`src/rtl/lc3b_types.sv`:
```
// Shared LC-3b pipeline types.
//   lc3b_word / lc3b_reg    : basic datapath widths
//   lc3b_control_word       : decoded control bits carried down the pipe
//   lc3b_stage_payload      : everything one stage hands to the next, as a
//                             single packed vector (instances use
//                             W = $bits(lc3b_stage_payload))
//   skid_state_e            : occupancy state of pipe_stage_skid
package lc3b_types;

  typedef logic [15:0] lc3b_word;
  typedef logic [2:0]  lc3b_reg;

  // Predictor index widths inside the payload.
  localparam int LC3B_LHIST_W = 8;
  localparam int LC3B_GHIST_W = 6;

  typedef struct packed {
    logic [3:0] opcode;
    logic       load_regfile;
    logic       load_cc;
    logic       mem_read;
    logic       mem_write;
    logic [2:0] alu_op;
    logic       br_en;
  } lc3b_control_word;

  typedef struct packed {
    lc3b_control_word          ctrl;
    lc3b_word                  pc;
    lc3b_reg                   dest;
    lc3b_word                  mar;
    lc3b_word                  mdr;
    logic [LC3B_LHIST_W-1:0]   lhist_idx;
    logic [LC3B_GHIST_W-1:0]   ghist;
    logic                      pred_taken;
  } lc3b_stage_payload;

  // Encoding equals the number of held entries, so the state register
  // doubles as the externally visible count.
  typedef enum logic [1:0] {
    SKID_EMPTY = 2'd0,
    SKID_ONE   = 2'd1,
    SKID_FULL  = 2'd2
  } skid_state_e;

endpackage

```
`src/rtl/pipe_slot.sv`:
```
// One payload slot of the skid stage: W-bit register with async reset,
// synchronous clear and load. Clear wins over load.
//   clk, rst  : clock, async active-high reset
//   i_load    : capture i_d on the next edge
//   i_clear   : zero the slot on the next edge
//   i_d       : data to load
//   o_q       : registered slot contents
module pipe_slot #(
  parameter int W = 16
) (
  input  logic         clk,
  input  logic         rst,
  input  logic         i_load,
  input  logic         i_clear,
  input  logic [W-1:0] i_d,
  output logic [W-1:0] o_q
);

  logic [W-1:0] r_q;

  always_ff @(posedge clk or posedge rst) begin
    if (rst) begin
      r_q <= '0;
    end else if (i_clear) begin
      r_q <= '0;
    end else if (i_load) begin
      r_q <= i_d;
    end
  end

  assign o_q = r_q;

endmodule

```
`src/rtl/pipe_stage_skid.sv`:
```
// Pipeline-stage register with valid/ready handshake, two-entry skid
// buffer (head H, skid S), synchronous flush and saturating stall counter.
//   clk, reset            : clock, async active-high reset
//   flush                 : drop all buffered entries on the next edge
//   in_valid/in_ready/in_data    : upstream handshake and payload
//   out_valid/out_ready/out_data : downstream handshake and head payload
//   count                 : entries held (0..2), also the FSM state
//   stall_cycles          : saturating count of out_valid && !out_ready
//
// Handshake: a transfer happens on a rising edge where valid and ready are
// both high; valid never depends on ready. in_ready is a function of flush
// and registered state only, so out_ready never reaches in_ready -- the
// skid slot absorbs the one beat accepted while downstream stalls.
module pipe_stage_skid
  import lc3b_types::*;
#(
  parameter int W  = 16,
  parameter int CW = 16
) (
  input  logic          clk,
  input  logic          reset,
  input  logic          flush,
  input  logic          in_valid,
  output logic          in_ready,
  input  logic [W-1:0]  in_data,
  output logic          out_valid,
  input  logic          out_ready,
  output logic [W-1:0]  out_data,
  output logic [1:0]    count,
  output logic [CW-1:0] stall_cycles
);

  localparam logic [CW-1:0] STALL_MAX = '1;

  skid_state_e r_state;
  skid_state_e w_state_nxt;

  logic          w_push;
  logic          w_pop;
  logic          w_h_load;
  logic          w_h_clear;
  logic [W-1:0]  w_h_d;
  logic          w_s_load;
  logic          w_s_clear;
  logic [W-1:0]  w_h_q;
  logic [W-1:0]  w_s_q;
  logic [CW-1:0] r_stall;

  assign in_ready  = !flush && (r_state != SKID_FULL);
  assign out_valid = (r_state != SKID_EMPTY);
  assign w_push    = in_valid && in_ready;
  assign w_pop     = out_valid && out_ready;

  always_ff @(posedge clk or posedge reset) begin
    if (reset) begin
      r_state <= SKID_EMPTY;
    end else begin
      r_state <= w_state_nxt;
    end
  end

  // Next state and slot controls. Slots are zeroed whenever they become
  // invalid so out_data reads 0 while out_valid is low.
  always_comb begin
    w_state_nxt = r_state;
    w_h_load    = 1'b0;
    w_h_clear   = 1'b0;
    w_h_d       = in_data;
    w_s_load    = 1'b0;
    w_s_clear   = 1'b0;
    if (flush) begin
      // A pop in this cycle still completes downstream; only storage dies.
      w_state_nxt = SKID_EMPTY;
      w_h_clear   = 1'b1;
      w_s_clear   = 1'b1;
    end else begin
      case (r_state)
        SKID_EMPTY: begin
          if (w_push) begin
            w_state_nxt = SKID_ONE;
            w_h_load    = 1'b1;
          end
        end
        SKID_ONE: begin
          if (w_push && w_pop) begin
            w_h_load = 1'b1;
          end else if (w_push) begin
            w_state_nxt = SKID_FULL;
            w_s_load    = 1'b1;
          end else if (w_pop) begin
            w_state_nxt = SKID_EMPTY;
            w_h_clear   = 1'b1;
          end
        end
        SKID_FULL: begin
          if (w_pop) begin
            w_state_nxt = SKID_ONE;
            w_h_load    = 1'b1;
            w_h_d       = w_s_q;
            w_s_clear   = 1'b1;
          end
        end
        default: begin
          w_state_nxt = SKID_EMPTY;
          w_h_clear   = 1'b1;
          w_s_clear   = 1'b1;
        end
      endcase
    end
  end

  pipe_slot #(.W(W)) u_head (
    .clk     (clk),
    .rst     (reset),
    .i_load  (w_h_load),
    .i_clear (w_h_clear),
    .i_d     (w_h_d),
    .o_q     (w_h_q)
  );

  pipe_slot #(.W(W)) u_skid (
    .clk     (clk),
    .rst     (reset),
    .i_load  (w_s_load),
    .i_clear (w_s_clear),
    .i_d     (in_data),
    .o_q     (w_s_q)
  );

  // Flush does not touch the stall counter; only reset clears it.
  always_ff @(posedge clk or posedge reset) begin
    if (reset) begin
      r_stall <= '0;
    end else if (out_valid && !out_ready && (r_stall != STALL_MAX)) begin
      r_stall <= r_stall + 1'b1;
    end
  end

  assign out_data     = w_h_q;
  assign count        = r_state;
  assign stall_cycles = r_stall;

endmodule
```
`config.mk`:
```
export PLATFORM = asap7
export DESIGN_NAME = pipe_stage_skid
export DESIGN_NICKNAME = d
export VERILOG_FILES = /design/src/rtl/lc3b_types.sv /design/src/rtl/pipe_slot.sv /design/src/rtl/pipe_stage_skid.sv
export SDC_FILE = /design/constraint.sdc
export NUM_CORES = 1
export LEC_CHECK = 0
export ABC_AREA = 1
export BUFFER_PORTS_ARGS = -buffer_cell BUFx2_ASAP7_75t_R
export CAP_MARGIN = 20
export CORE_ASPECT_RATIO = 0.5
export CORE_MARGIN = 1
export CORE_UTILIZATION = 60
export CORNER = TC
export DETAILED_ROUTE_END_ITERATION = 8
export MAX_ROUTING_LAYER = M5
export PLACE_DENSITY = 0.86
export SETUP_SLACK_MARGIN = 5.0
export SKIP_CTS_REPAIR_TIMING = 1
export SKIP_LAST_GASP = 1
export SYNTH_ARGS = -nofsm -noshare
export SYNTH_HDL_FRONTEND = slang
export SYNTH_SLANG_ARGS = --single-unit
```
`constraint.sdc`:
```
# times in ps, capacitances in fF
create_clock -name clk -period 464 [get_ports clk]
set_input_delay 23.2 -clock clk [delete_from_list [all_inputs] [get_ports clk]]
set_output_delay 23.2 -clock clk [all_outputs]
set_load 10 [all_outputs]
```
# [After elaboration in Yosys (flattened, before gate mapping)]
# Index checks and enable logic that the tools add are counted.
[op_classes] add_sub_neg=1 n_div=0 eq_ne=8 bitwise=0 magnitude_cmp=0 mul=0 mux=28 shifts=0 n_reduce_logical=15
[ops] op="two-way mux 16 bit" count=7
[ops] op="adder 16 x 1 -> 16 bit, second input constant" count=1
[ops] op="inequality test 16 bit, second input constant" count=1
[ops] op="two-way mux 2 bit" count=6
[ops] op="two-way mux 1 bit" count=11
[ops] op="inequality test 3 bit, second input constant" count=3
[ops] op="logical AND 1 bit" count=6
[ops] op="case mux 2 bit (3 select lines)" count=1
[ops] op="nonzero test 2 bit" count=3
[ops] op="inequality test 4 bit, second input constant" count=1
[ops] op="case mux 1 bit (2 select lines)" count=2
[ops] op="AND reduction 4 bit" count=1
[ops] op="OR reduction 2 bit" count=2
[ops] op="case mux 1 bit (3 select lines)" count=1
[ops] op="== test 2 x 1 -> 1 bit, second input constant" count=1
[ops] op="== test 2 bit, second input constant" count=1
[ops] op="logical NOT 1 bit" count=2
[ops] op="logical NOT 2 bit" count=1
[ops] op="inequality test 2 bit, second input constant" count=1
[word_totals] mem_bits_rw=0 n_memories=0 output_inout_bits=36 latch_bits=0 register_bits=50 input_bits=21 wordCells=56 romBits=0

# [Longest topological paths before layout]
# Gate-level depths: netlist (run 1).
[depth] depth_word=9 depth_mapped=10 mapped_depth_nobuf=8

# [Cells and area by module]
# A second synthesis (run 1) with hierarchy kept.
[hier_totals] hier_cells=386 area_unflattened_um2=50.884
[modules_own_cells] module="pipe_slot" cells_each=88 instances=2 area_per_inst_um2=12.918 seq_area_each_um2=6.065
[modules_own_cells] module="pipe_stage_skid" cells_each=210 instances=1 area_per_inst_um2=25.048 seq_area_each_um2=6.823

# [Least setup slack after synthesis (run 1)]
# OpenSTA, ideal clock, no wires.
[synth_path] path_type="register to register" from="register r_state[0] (netlist: count[0])" to="register u_skid.r_q[9] (netlist: u_skid.o_q[9])" path_stages_with_launch=11 period_less_slack_ps=313.6 t_arrival_ps=286.4 setup_time_ps=27.2 setup_slack_ps=150.4 n_path_buf=2 t_required_ps=436.8 cell_sequence="DFFASRHQNx1 BUFx12f INVx8 NOR2x2 NOR2x2 NAND2x2 INVx4 NAND2x2 NAND2x2 BUFx12f OAI22x1"
[synth_via] elab_chain_cells=8 word_cells_on_any_way=19 classes_between="eq/ne (3); mux (8); reduce/logical (8)"
[synth_lines] element="start: declaration" line="pipe_stage_skid.sv:35" rtl="skid_state_e r_state;"
[synth_lines] element="start signal: assignment" line="pipe_stage_skid.sv:58" rtl="r_state <= w_state_nxt;"
[synth_lines] element="inequality test 2 bit *" line="pipe_stage_skid.sv:49" rtl="assign in_ready = !flush && (r_state != SKID_FULL);"
[synth_lines] element="logical AND 1 bit *" line="pipe_stage_skid.sv:49"
[synth_lines] element="via in_ready" line="pipe_stage_skid.sv:24" rtl="output logic in_ready,"
[synth_lines] element="logical AND 1 bit *" line="pipe_stage_skid.sv:51" rtl="assign w_push = in_valid && in_ready;"
[synth_lines] element="two-way mux 1 bit or logical AND 1 bit (tied branches)" line="pipe_stage_skid.sv:87, pipe_stage_skid.sv:85"
[synth_lines] element="two-way mux 1 bit *" line="pipe_stage_skid.sv:85" rtl="if (w_push && w_pop) begin"
[synth_lines] element="two-way mux 1 bit *" line="pipe_stage_skid.sv:77" rtl="case (r_state)"
[synth_lines] element="two-way mux 1 bit *" line="pipe_stage_skid.sv:71" rtl="if (flush) begin"
[synth_lines] element="nonzero test 2 bit (no line) *"
[synth_lines] element="end signal: assignment" line="pipe_slot.sv:27" rtl="r_q <= i_d;"
[synth_lines] element="end: declaration" line="pipe_slot.sv:19" rtl="logic [W-1:0] r_q;"
# The timed path passes the listed nets; every way through them passes the cells marked *.
# A chain may end at the register's enable or synchronous reset.

# [Final worst setup path (run 1)]
[layout_path] from="register r_state[0] (netlist: count[0])" to="register u_skid.r_q[14] (netlist: u_skid.o_q[14])"
[layout_via] elab_chain_cells=8 word_cells_on_any_way=19 classes_between="eq/ne (3); mux (8); reduce/logical (8)"
[layout_lines] element="inequality test 2 bit" line="pipe_stage_skid.sv:49"
[layout_lines] element="logical AND 1 bit" line="pipe_stage_skid.sv:49"
[layout_lines] element="logical AND 1 bit" line="pipe_stage_skid.sv:51"
[layout_lines] element="two-way mux 1 bit or logical AND 1 bit (tied branches)" line="pipe_stage_skid.sv:87, pipe_stage_skid.sv:85"
[layout_lines] element="two-way mux 1 bit" line="pipe_stage_skid.sv:85"
[layout_lines] element="two-way mux 1 bit" line="pipe_stage_skid.sv:77"
[layout_lines] element="two-way mux 1 bit" line="pipe_stage_skid.sv:71"
[layout_lines] element="nonzero test 2 bit (no line)"
# Parallel ways exist; a longest one is shown, timed or not.

==> results of run 1 <==
==> layout by cell type, fill, tap and decap left out <==
cell | netlist | layout
OR3x1 | 2 | 2
OAI22x1 | 17 | 17
NAND2x2 | 4 | 4
NOR3x1 | 5 | 5
TIEHIx1 | 1 | 50
AOI21x1 | 27 | 27
OAI21x1 | 41 | 41
NOR2x1 | 49 | 49
BUFx4 | 0 | 5
AND2x2 | 7 | 7
BUFx2 | 4 | 75
AND3x1 | 6 | 6
INVx8 | 1 | 1
BUFx3 | 3 | 4
XOR2x2 | 6 | 6
DFFASRHQNx1 | 50 | 50
INVx2 | 1 | 2
INVx4 | 2 | 2
OA21x2 | 2 | 2
AO21x1 | 1 | 1
NOR2x2 | 5 | 5
NAND3x1 | 4 | 4
NAND2x1 | 22 | 22
XNOR2x2 | 1 | 1
INVx1 | 58 | 57
==> metrics by stage <==
stage	util	total power, mW	area, um^2	std cells
floorplan	-	0.269	47.8	374
global placement	0.713	0.288	51.9	465
detailed placement	0.713	0.291	51.9	465
CTS	0.722	0.351	52.5	472
global route	0.739	0.363	53.8	489
finish	0.739	0.353	53.8	489
==> cell type report <==
cell class	count	area share
well taps	44	0.0239
repair buffers	77	0.105
tie cells	50	0.0407
multi-input cells	199	0.411
inverters	62	0.0545
flip-flops and latches	50	0.352
clock buffers	7	0.0122
==> cells by family (layout without fill, tap and decap cells) <==
family | count (synthesis) | count (layout)
simple gates | 104 | 104
compound gates | 88 | 88
buf+inv | 75 | 146
flops | 50 | 50
xor+xnor | 7 | 7
other cells | 1 | 50
==> sequential cells by signal (all words and copies together), names as in the netlist <==
signal / cells
count: 2
u_skid.o_q: 16
u_head.o_q: 16
stall_cycles: 16
==> layer usage <==
layer,vias up,global-route usage,wire (um)
M1,1209,-,-
M2,1694,0.197,306
M3,176,0.178,415
M4,46,0.0254,64
M5,0,0.0281,35
M6,0,-,0
M7,-,-,0
==> path summary, 6_finish.rpt <==
| check | start | endpoint | cells past startpoint | slack [ps] |
|---|---|---|---|---|
| max | count[0] | u_skid.o_q[14] | 8 | 105 |
| min | in_data[5] | u_skid.o_q[5] | 4 | 3 |
| max reg2reg | count[0] | u_skid.o_q[14] | 8 | 105 |
| min reg2reg | u_skid.o_q[8] | u_skid.o_q[8] | 1 | 58 |
| max in group asynchronous | reset | u_skid.o_q[11] | 2 | 404 |
| min in group asynchronous | reset | u_head.o_q[13] | 2 | 9 |
==> critical path, stage by stage (launching register included) <==
cell and delay (ps):
DFFASRHQNx1 106, INVx8 16, NOR2x2 18, NOR2x2 18, NAND2x2 20, INVx4 12
NAND2x2 55, NAND2x2 63, OAI22x1 24
==> where the power goes <==
group	internal (mW)	switching (mW)	leakage [nW]
sequential	0.106	0.0160	7.59
clock	0.0239	0.0386	0.733
combinational	0.0471	0.121	27.2
==> flow_metrics.py, run 1 <==
metrics = {
    "global_routing": {
        "grt_pass1_wl_mm": 1.34,
        "gr-usage-all-layers": 0.114,
        "grt_pass1_vias": 2893,
        "grt_overflow_total": 0,
        "grt_max_degree": 51,
    },
    "routing": {
        "drt_pre_antenna_iters": 4,
        "wl_per_cell_um": 1.68,
        "drt_iter0_markers": 57,
        "viasPerCell": 6.39,
        "drc": 0,
        "ant_nets": 0,
        "vias": 3125,
        "wirelength_um": 822,
    },
    "finish": {
        "fill_cells": 383,
        "syn2layout_area_growth_pct": 17.8,
        "register_area_um2": 19.0,
        "num_antenna_cells": 0,
        "layout.nets": 466,
        "layout-drive-gt1-share": 0.256,
        "multiInputGateArea_um2": 22.1,
    },
    "clocking": {
        "htreeDepth": 2,
        "clk_pin_slew_ps": 26,
        "clock_path_buffers": 2,
        "cts_tree": "built",
        "clk-insertion-delay-late_ps": 59,
        "clock-root-buffer": "BUFx4",
        "cts_buffers": 5,
        "clock_sinks": 50,
    },
    "sta": {
        "max_freq_mhz": 2790,
        "setup_viol": 0,
        "slew_viol_final": 0,
        "setup_tns_ps": 0,
        "rsz0062_at_grt": "false",
        "tightest_slew_ps": 222,
        "setup_ws_ps": 105,
        "finClkSkew_ps": 3.59,
        "worst_slew_margin_rel": 0.306,
        "holdWs_ps": 2.56,
        "finalHoldViolations": 0,
        "period_minus_slack_ps": 359,
        "fin_crit_sh": 0.773,
    },
    "floorplan": {
        "initial_core_util": 0.627,
        "fp.dieW_um": 14.3,
        "dieArea_um2": 117,
        "rows": 22,
        "design.portCount": 57,
        "die_height_um": 8.17,
        "core_um2": 72.8,
    },
    "power_and_ir_drop": {
        "p_leak_nw": 35.5,
        "power.density_mw_per_mm2": 6560,
        "ir_drop_uv": 2720,
    },
    "critical_path": {
        "worstSetupStartpointType": "flop",
        "cp.arrival_ps": 396,
        "cp_max_fo": 18,
        "worstPathRequired_ps": 501,
        "end_kind": "flop",
        "critPathKind": "flop to flop",
    },
    "logic_synthesis": {
        "synth_compound_area_frac": 0.234,
        "ys_warn_count": 1,
        "synthCells": 325,
        "synthSimpleGateAreaFrac": 0.225,
        "seq_area_frac_synth": 0.415,
        "synth-main-ff-cell": "DFFASRHQNx1",
        "synth_common_cells": "INVx1, DFFASRHQNx1, NOR2x1",
        "async_reset_ff_frac": 1.00,
        "ys_ff_latch": 50,
        "synth_fa_ha_area_frac": 0,
        "synth_comb_area_leader": "compound AO/OA/AOI/OAI gates",
        "synth_top_cell_by_area": "DFFASRHQNx1",
        "synth_top_area_share": 0.415,
        "syn_area_per_cell_um2": 0.140,
        "synthTopCellsByArea": "DFFASRHQNx1, OAI21x1, NOR2x1",
        "synth-xor-area-share": 0.0246,
        "syn-cell-area_um2": 45.7,
        "yosysMostFrequentCell": "INVx1",
        "synth_cell_type_count": 27,
    },
    "placement": {
        "hpwlAfterDp_um": 624,
        "port-buffer-count": 56,
        "gp_congestion": 0.580,
        "dpl_worst_slack_ps": 110,
    },
    "run": {
        "cap_violations": 0,
    },
    "min_path": {
        "hp-class": "input port to flop",
    },
    "run_status": {
        "outcome": "complete, no violations",
    },
}
(Power assumes the default switching activity.)
==> run 2, diff against run 1 <==
--- a/config.mk
+++ b/config.mk
@@ -10,11 +10,11 @@
 export CAP_MARGIN = 20
 export CORE_ASPECT_RATIO = 0.5
 export CORE_MARGIN = 1
-export CORE_UTILIZATION = 60
+export CORE_UTILIZATION = 52
 export CORNER = TC
 export DETAILED_ROUTE_END_ITERATION = 8
 export MAX_ROUTING_LAYER = M5
-export PLACE_DENSITY = 0.86
+export PLACE_DENSITY = 0.79
 export SETUP_SLACK_MARGIN = 5.0
 export SKIP_CTS_REPAIR_TIMING = 1
 export SKIP_LAST_GASP = 1
==> constraint.sdc (replaced) <==
# times in ps, capacitances in fF
create_clock -name clk -period 295 [get_ports clk]
set_input_delay 14.75 -clock clk [delete_from_list [all_inputs] [get_ports clk]]
set_output_delay 14.75 -clock clk [all_outputs]
set_load 10 [all_outputs]
==> run 2 against run 1 <==
First-iteration DRC count rose by 16%; clock skew rose by 0.68 ps; sequential share of layout area fell by 1.4 points; die area rose by 12%; critical path depth did not move; power rose by 64%; maximum frequency rose by 30%; worst setup slack got worse by 87 ps; final cell count rose by 5.7%.
==> flow_metrics.py, run 2 (synthesis results as in run 1) <==
metrics = {
    "run_status": {
        "outcome": "complete, no violations",
    },
    "clocking": {
        "clock_sinks": 50,
        "clk-insertion-delay-late_ps": 60,
        "htreeDepth": 2,
        "cts_tree": "built",
        "clock_path_buffers": 2,
        "cts_buffers": 5,
        "clk_pin_slew_ps": 30,
        "clock-root-buffer": "BUFx4",
    },
    "finish": {
        "register_area_um2": 19.0,
        "layout_commonest_cell": "BUFx2",
        "layout-drive-gt1-share": 0.296,
        "layout_common_cells": "BUFx2, INVx1, DFFASRHQNx1, TIEHIx1, NOR2x1",
        "syn2layout_area_growth_pct": 22.8,
        "multiInputGateArea_um2": 22.2,
        "final_cells": 517,
        "layout.nets": 489,
        "fill_cells": 464,
        "num_antenna_cells": 0,
    },
    "critical_path": {
        "path_depth": 8,
        "cp_max_fo": 16,
        "cp.arrival_ps": 319,
        "end_kind": "flop",
        "r2r-end": "u_head.o_q[15]",
        "cpPeakStageDelay_ps": 59,
        "cpLargestDelayFamily": "buffers and inverters",
        "critPathKind": "flop to flop",
        "cpMaxStageDelayCell": "DFFASRHQNx1",
        "reg2reg_slack_ps": 18,
        "cp_cell_sequence": "BUFx3 -> INVx11 -> NOR2x2 -> AND3x1 -> INVx2 -> NOR2x1 -> OAI21x1 -> AOI21x1",
        "rr_startpoint": "count[0]",
        "reg2reg_depth": 8,
        "path_buf_inv": 3,
        "worstSetupStartpointType": "flop",
        "worstPathRequired_ps": 337,
    },
    "routing": {
        "wirelength_um": 853,
        "drc": 0,
        "drt_iter0_markers": 66,
        "drt_pre_antenna_iters": 4,
        "ant_nets": 0,
        "viasPerCell": 6.23,
        "wl_per_cell_um": 1.65,
        "vias": 3219,
    },
    "sta": {
        "max_freq_mhz": 3610,
        "rsz0062_at_grt": "false",
        "finClkSkew_ps": 4.27,
        "period_minus_slack_ps": 277,
        "slew_viol_final": 0,
        "finalHoldViolations": 0,
        "tightest_slew_ps": 218,
        "setup_viol": 0,
        "worst_slew_margin_rel": 0.318,
        "setup_tns_ps": 0,
        "fin_crit_sh": 0.939,
    },
    "placement": {
        "port-buffer-count": 56,
        "dp.cells": 474,
        "hpwlAfterDp_um": 655,
        "gp_congestion": 0.618,
    },
    "global_routing": {
        "grt_max_degree": 51,
        "grt_pass1_vias": 3080,
        "gr-usage-all-layers": 0.107,
        "grt_pass1_wl_mm": 1.43,
        "grt_overflow_total": 0,
    },
    "run": {
        "cap_violations": 0,
    },
    "floorplan": {
        "die_height_um": 8.63,
        "rows": 24,
        "initial_core_util": 0.535,
        "core_um2": 85.4,
        "dieArea_um2": 132,
        "fp.dieW_um": 15.3,
        "design.portCount": 57,
    },
    "power_and_ir_drop": {
        "power.density_mw_per_mm2": 10300,
        "p_leak_nw": 38.3,
        "ir_drop_uv": 2890,
    },
    "min_path": {
        "hp-class": "input port to asynchronous set/reset pin",
    },
}
==> run 2: cell types whose count changed in the layout (fill, tap and decap cells not counted), moves of 2 or more <==
cell,change
BUFx3,+5
BUFx2,+14
BUFx6f,+2
INVx4,+2
==> run 2: how the worst max path moves through the flow <==
stage                           end  slack, ps            start
floorplan             u_skid.o_q[9]        -12         count[0]
global placement     u_head.o_q[15]         20         count[1]
detailed placement   u_head.o_q[15]         11         count[1]
CTS                 stall_cycles[0]         12  stall_cycles[0]
global route         u_head.o_q[15]          8         count[0]
finish               u_head.o_q[15]         18         count[0]
==> run 2: worst register-to-register path: stages, from the launching register on <==
cell	delay (ps)
DFFASRHQNx1	59
BUFx3	35
INVx11	13
NOR2x2	16
AND3x1	34
INVx2	40
NOR2x1	30
OAI21x1	16
AOI21x1	16
==> run 2: cell type report <==
type                    count  area share
multi-input cells         199       0.396
flip-flops and latches     50       0.338
repair buffers            100       0.135
inverters                  62      0.0531
tie cells                  50      0.0390
well taps                  48      0.0250
clock buffers               5     0.00910
clock inverters             3     0.00442
==> run 2: per-layer routing <==
metal / vias up / routed length (um) / part of all wire / GRT usage
M1: 1256 / - / - / -
M2: 1748 / 317 / 0.37 / 0.188
M3: 169 / 438 / 0.51 / 0.164
M4: 46 / 64 / 0.075 / 0.0225
M5: 0 / 33 / 0.039 / 0.0270
M6: 0 / 0 / 0 / -
M7: - / 0 / 0 / -
==> run 2: per-stage QoR <==
step | hold WS [ps] | setup slack [ps] | util | instance area, um^2 | total power [mW]
after floorplan | 23.7 | -11.8 | - | 48.0 | 0.427
after global placement | 42.7 | 20.0 | 0.617 | 52.7 | 0.461
after detailed placement | 42.9 | 11.1 | 0.617 | 52.7 | 0.466
after CTS | -26.9 | 11.7 | 0.626 | 53.4 | 0.568
after global routing | 6.45 | 8.38 | 0.657 | 56.1 | 0.596
final | 4.01 | 18.0 | 0.657 | 56.1 | 0.577
==> run 2: power by group <==
group	total (mW)	internal (mW)	switching [mW]	leakage, nW
Clock	0.106	0.0357	0.0699	0.878
Combinational	0.286	0.0837	0.202	29.8
Sequential	0.186	0.167	0.0189	7.59
Total	0.577	0.286	0.291	38.3
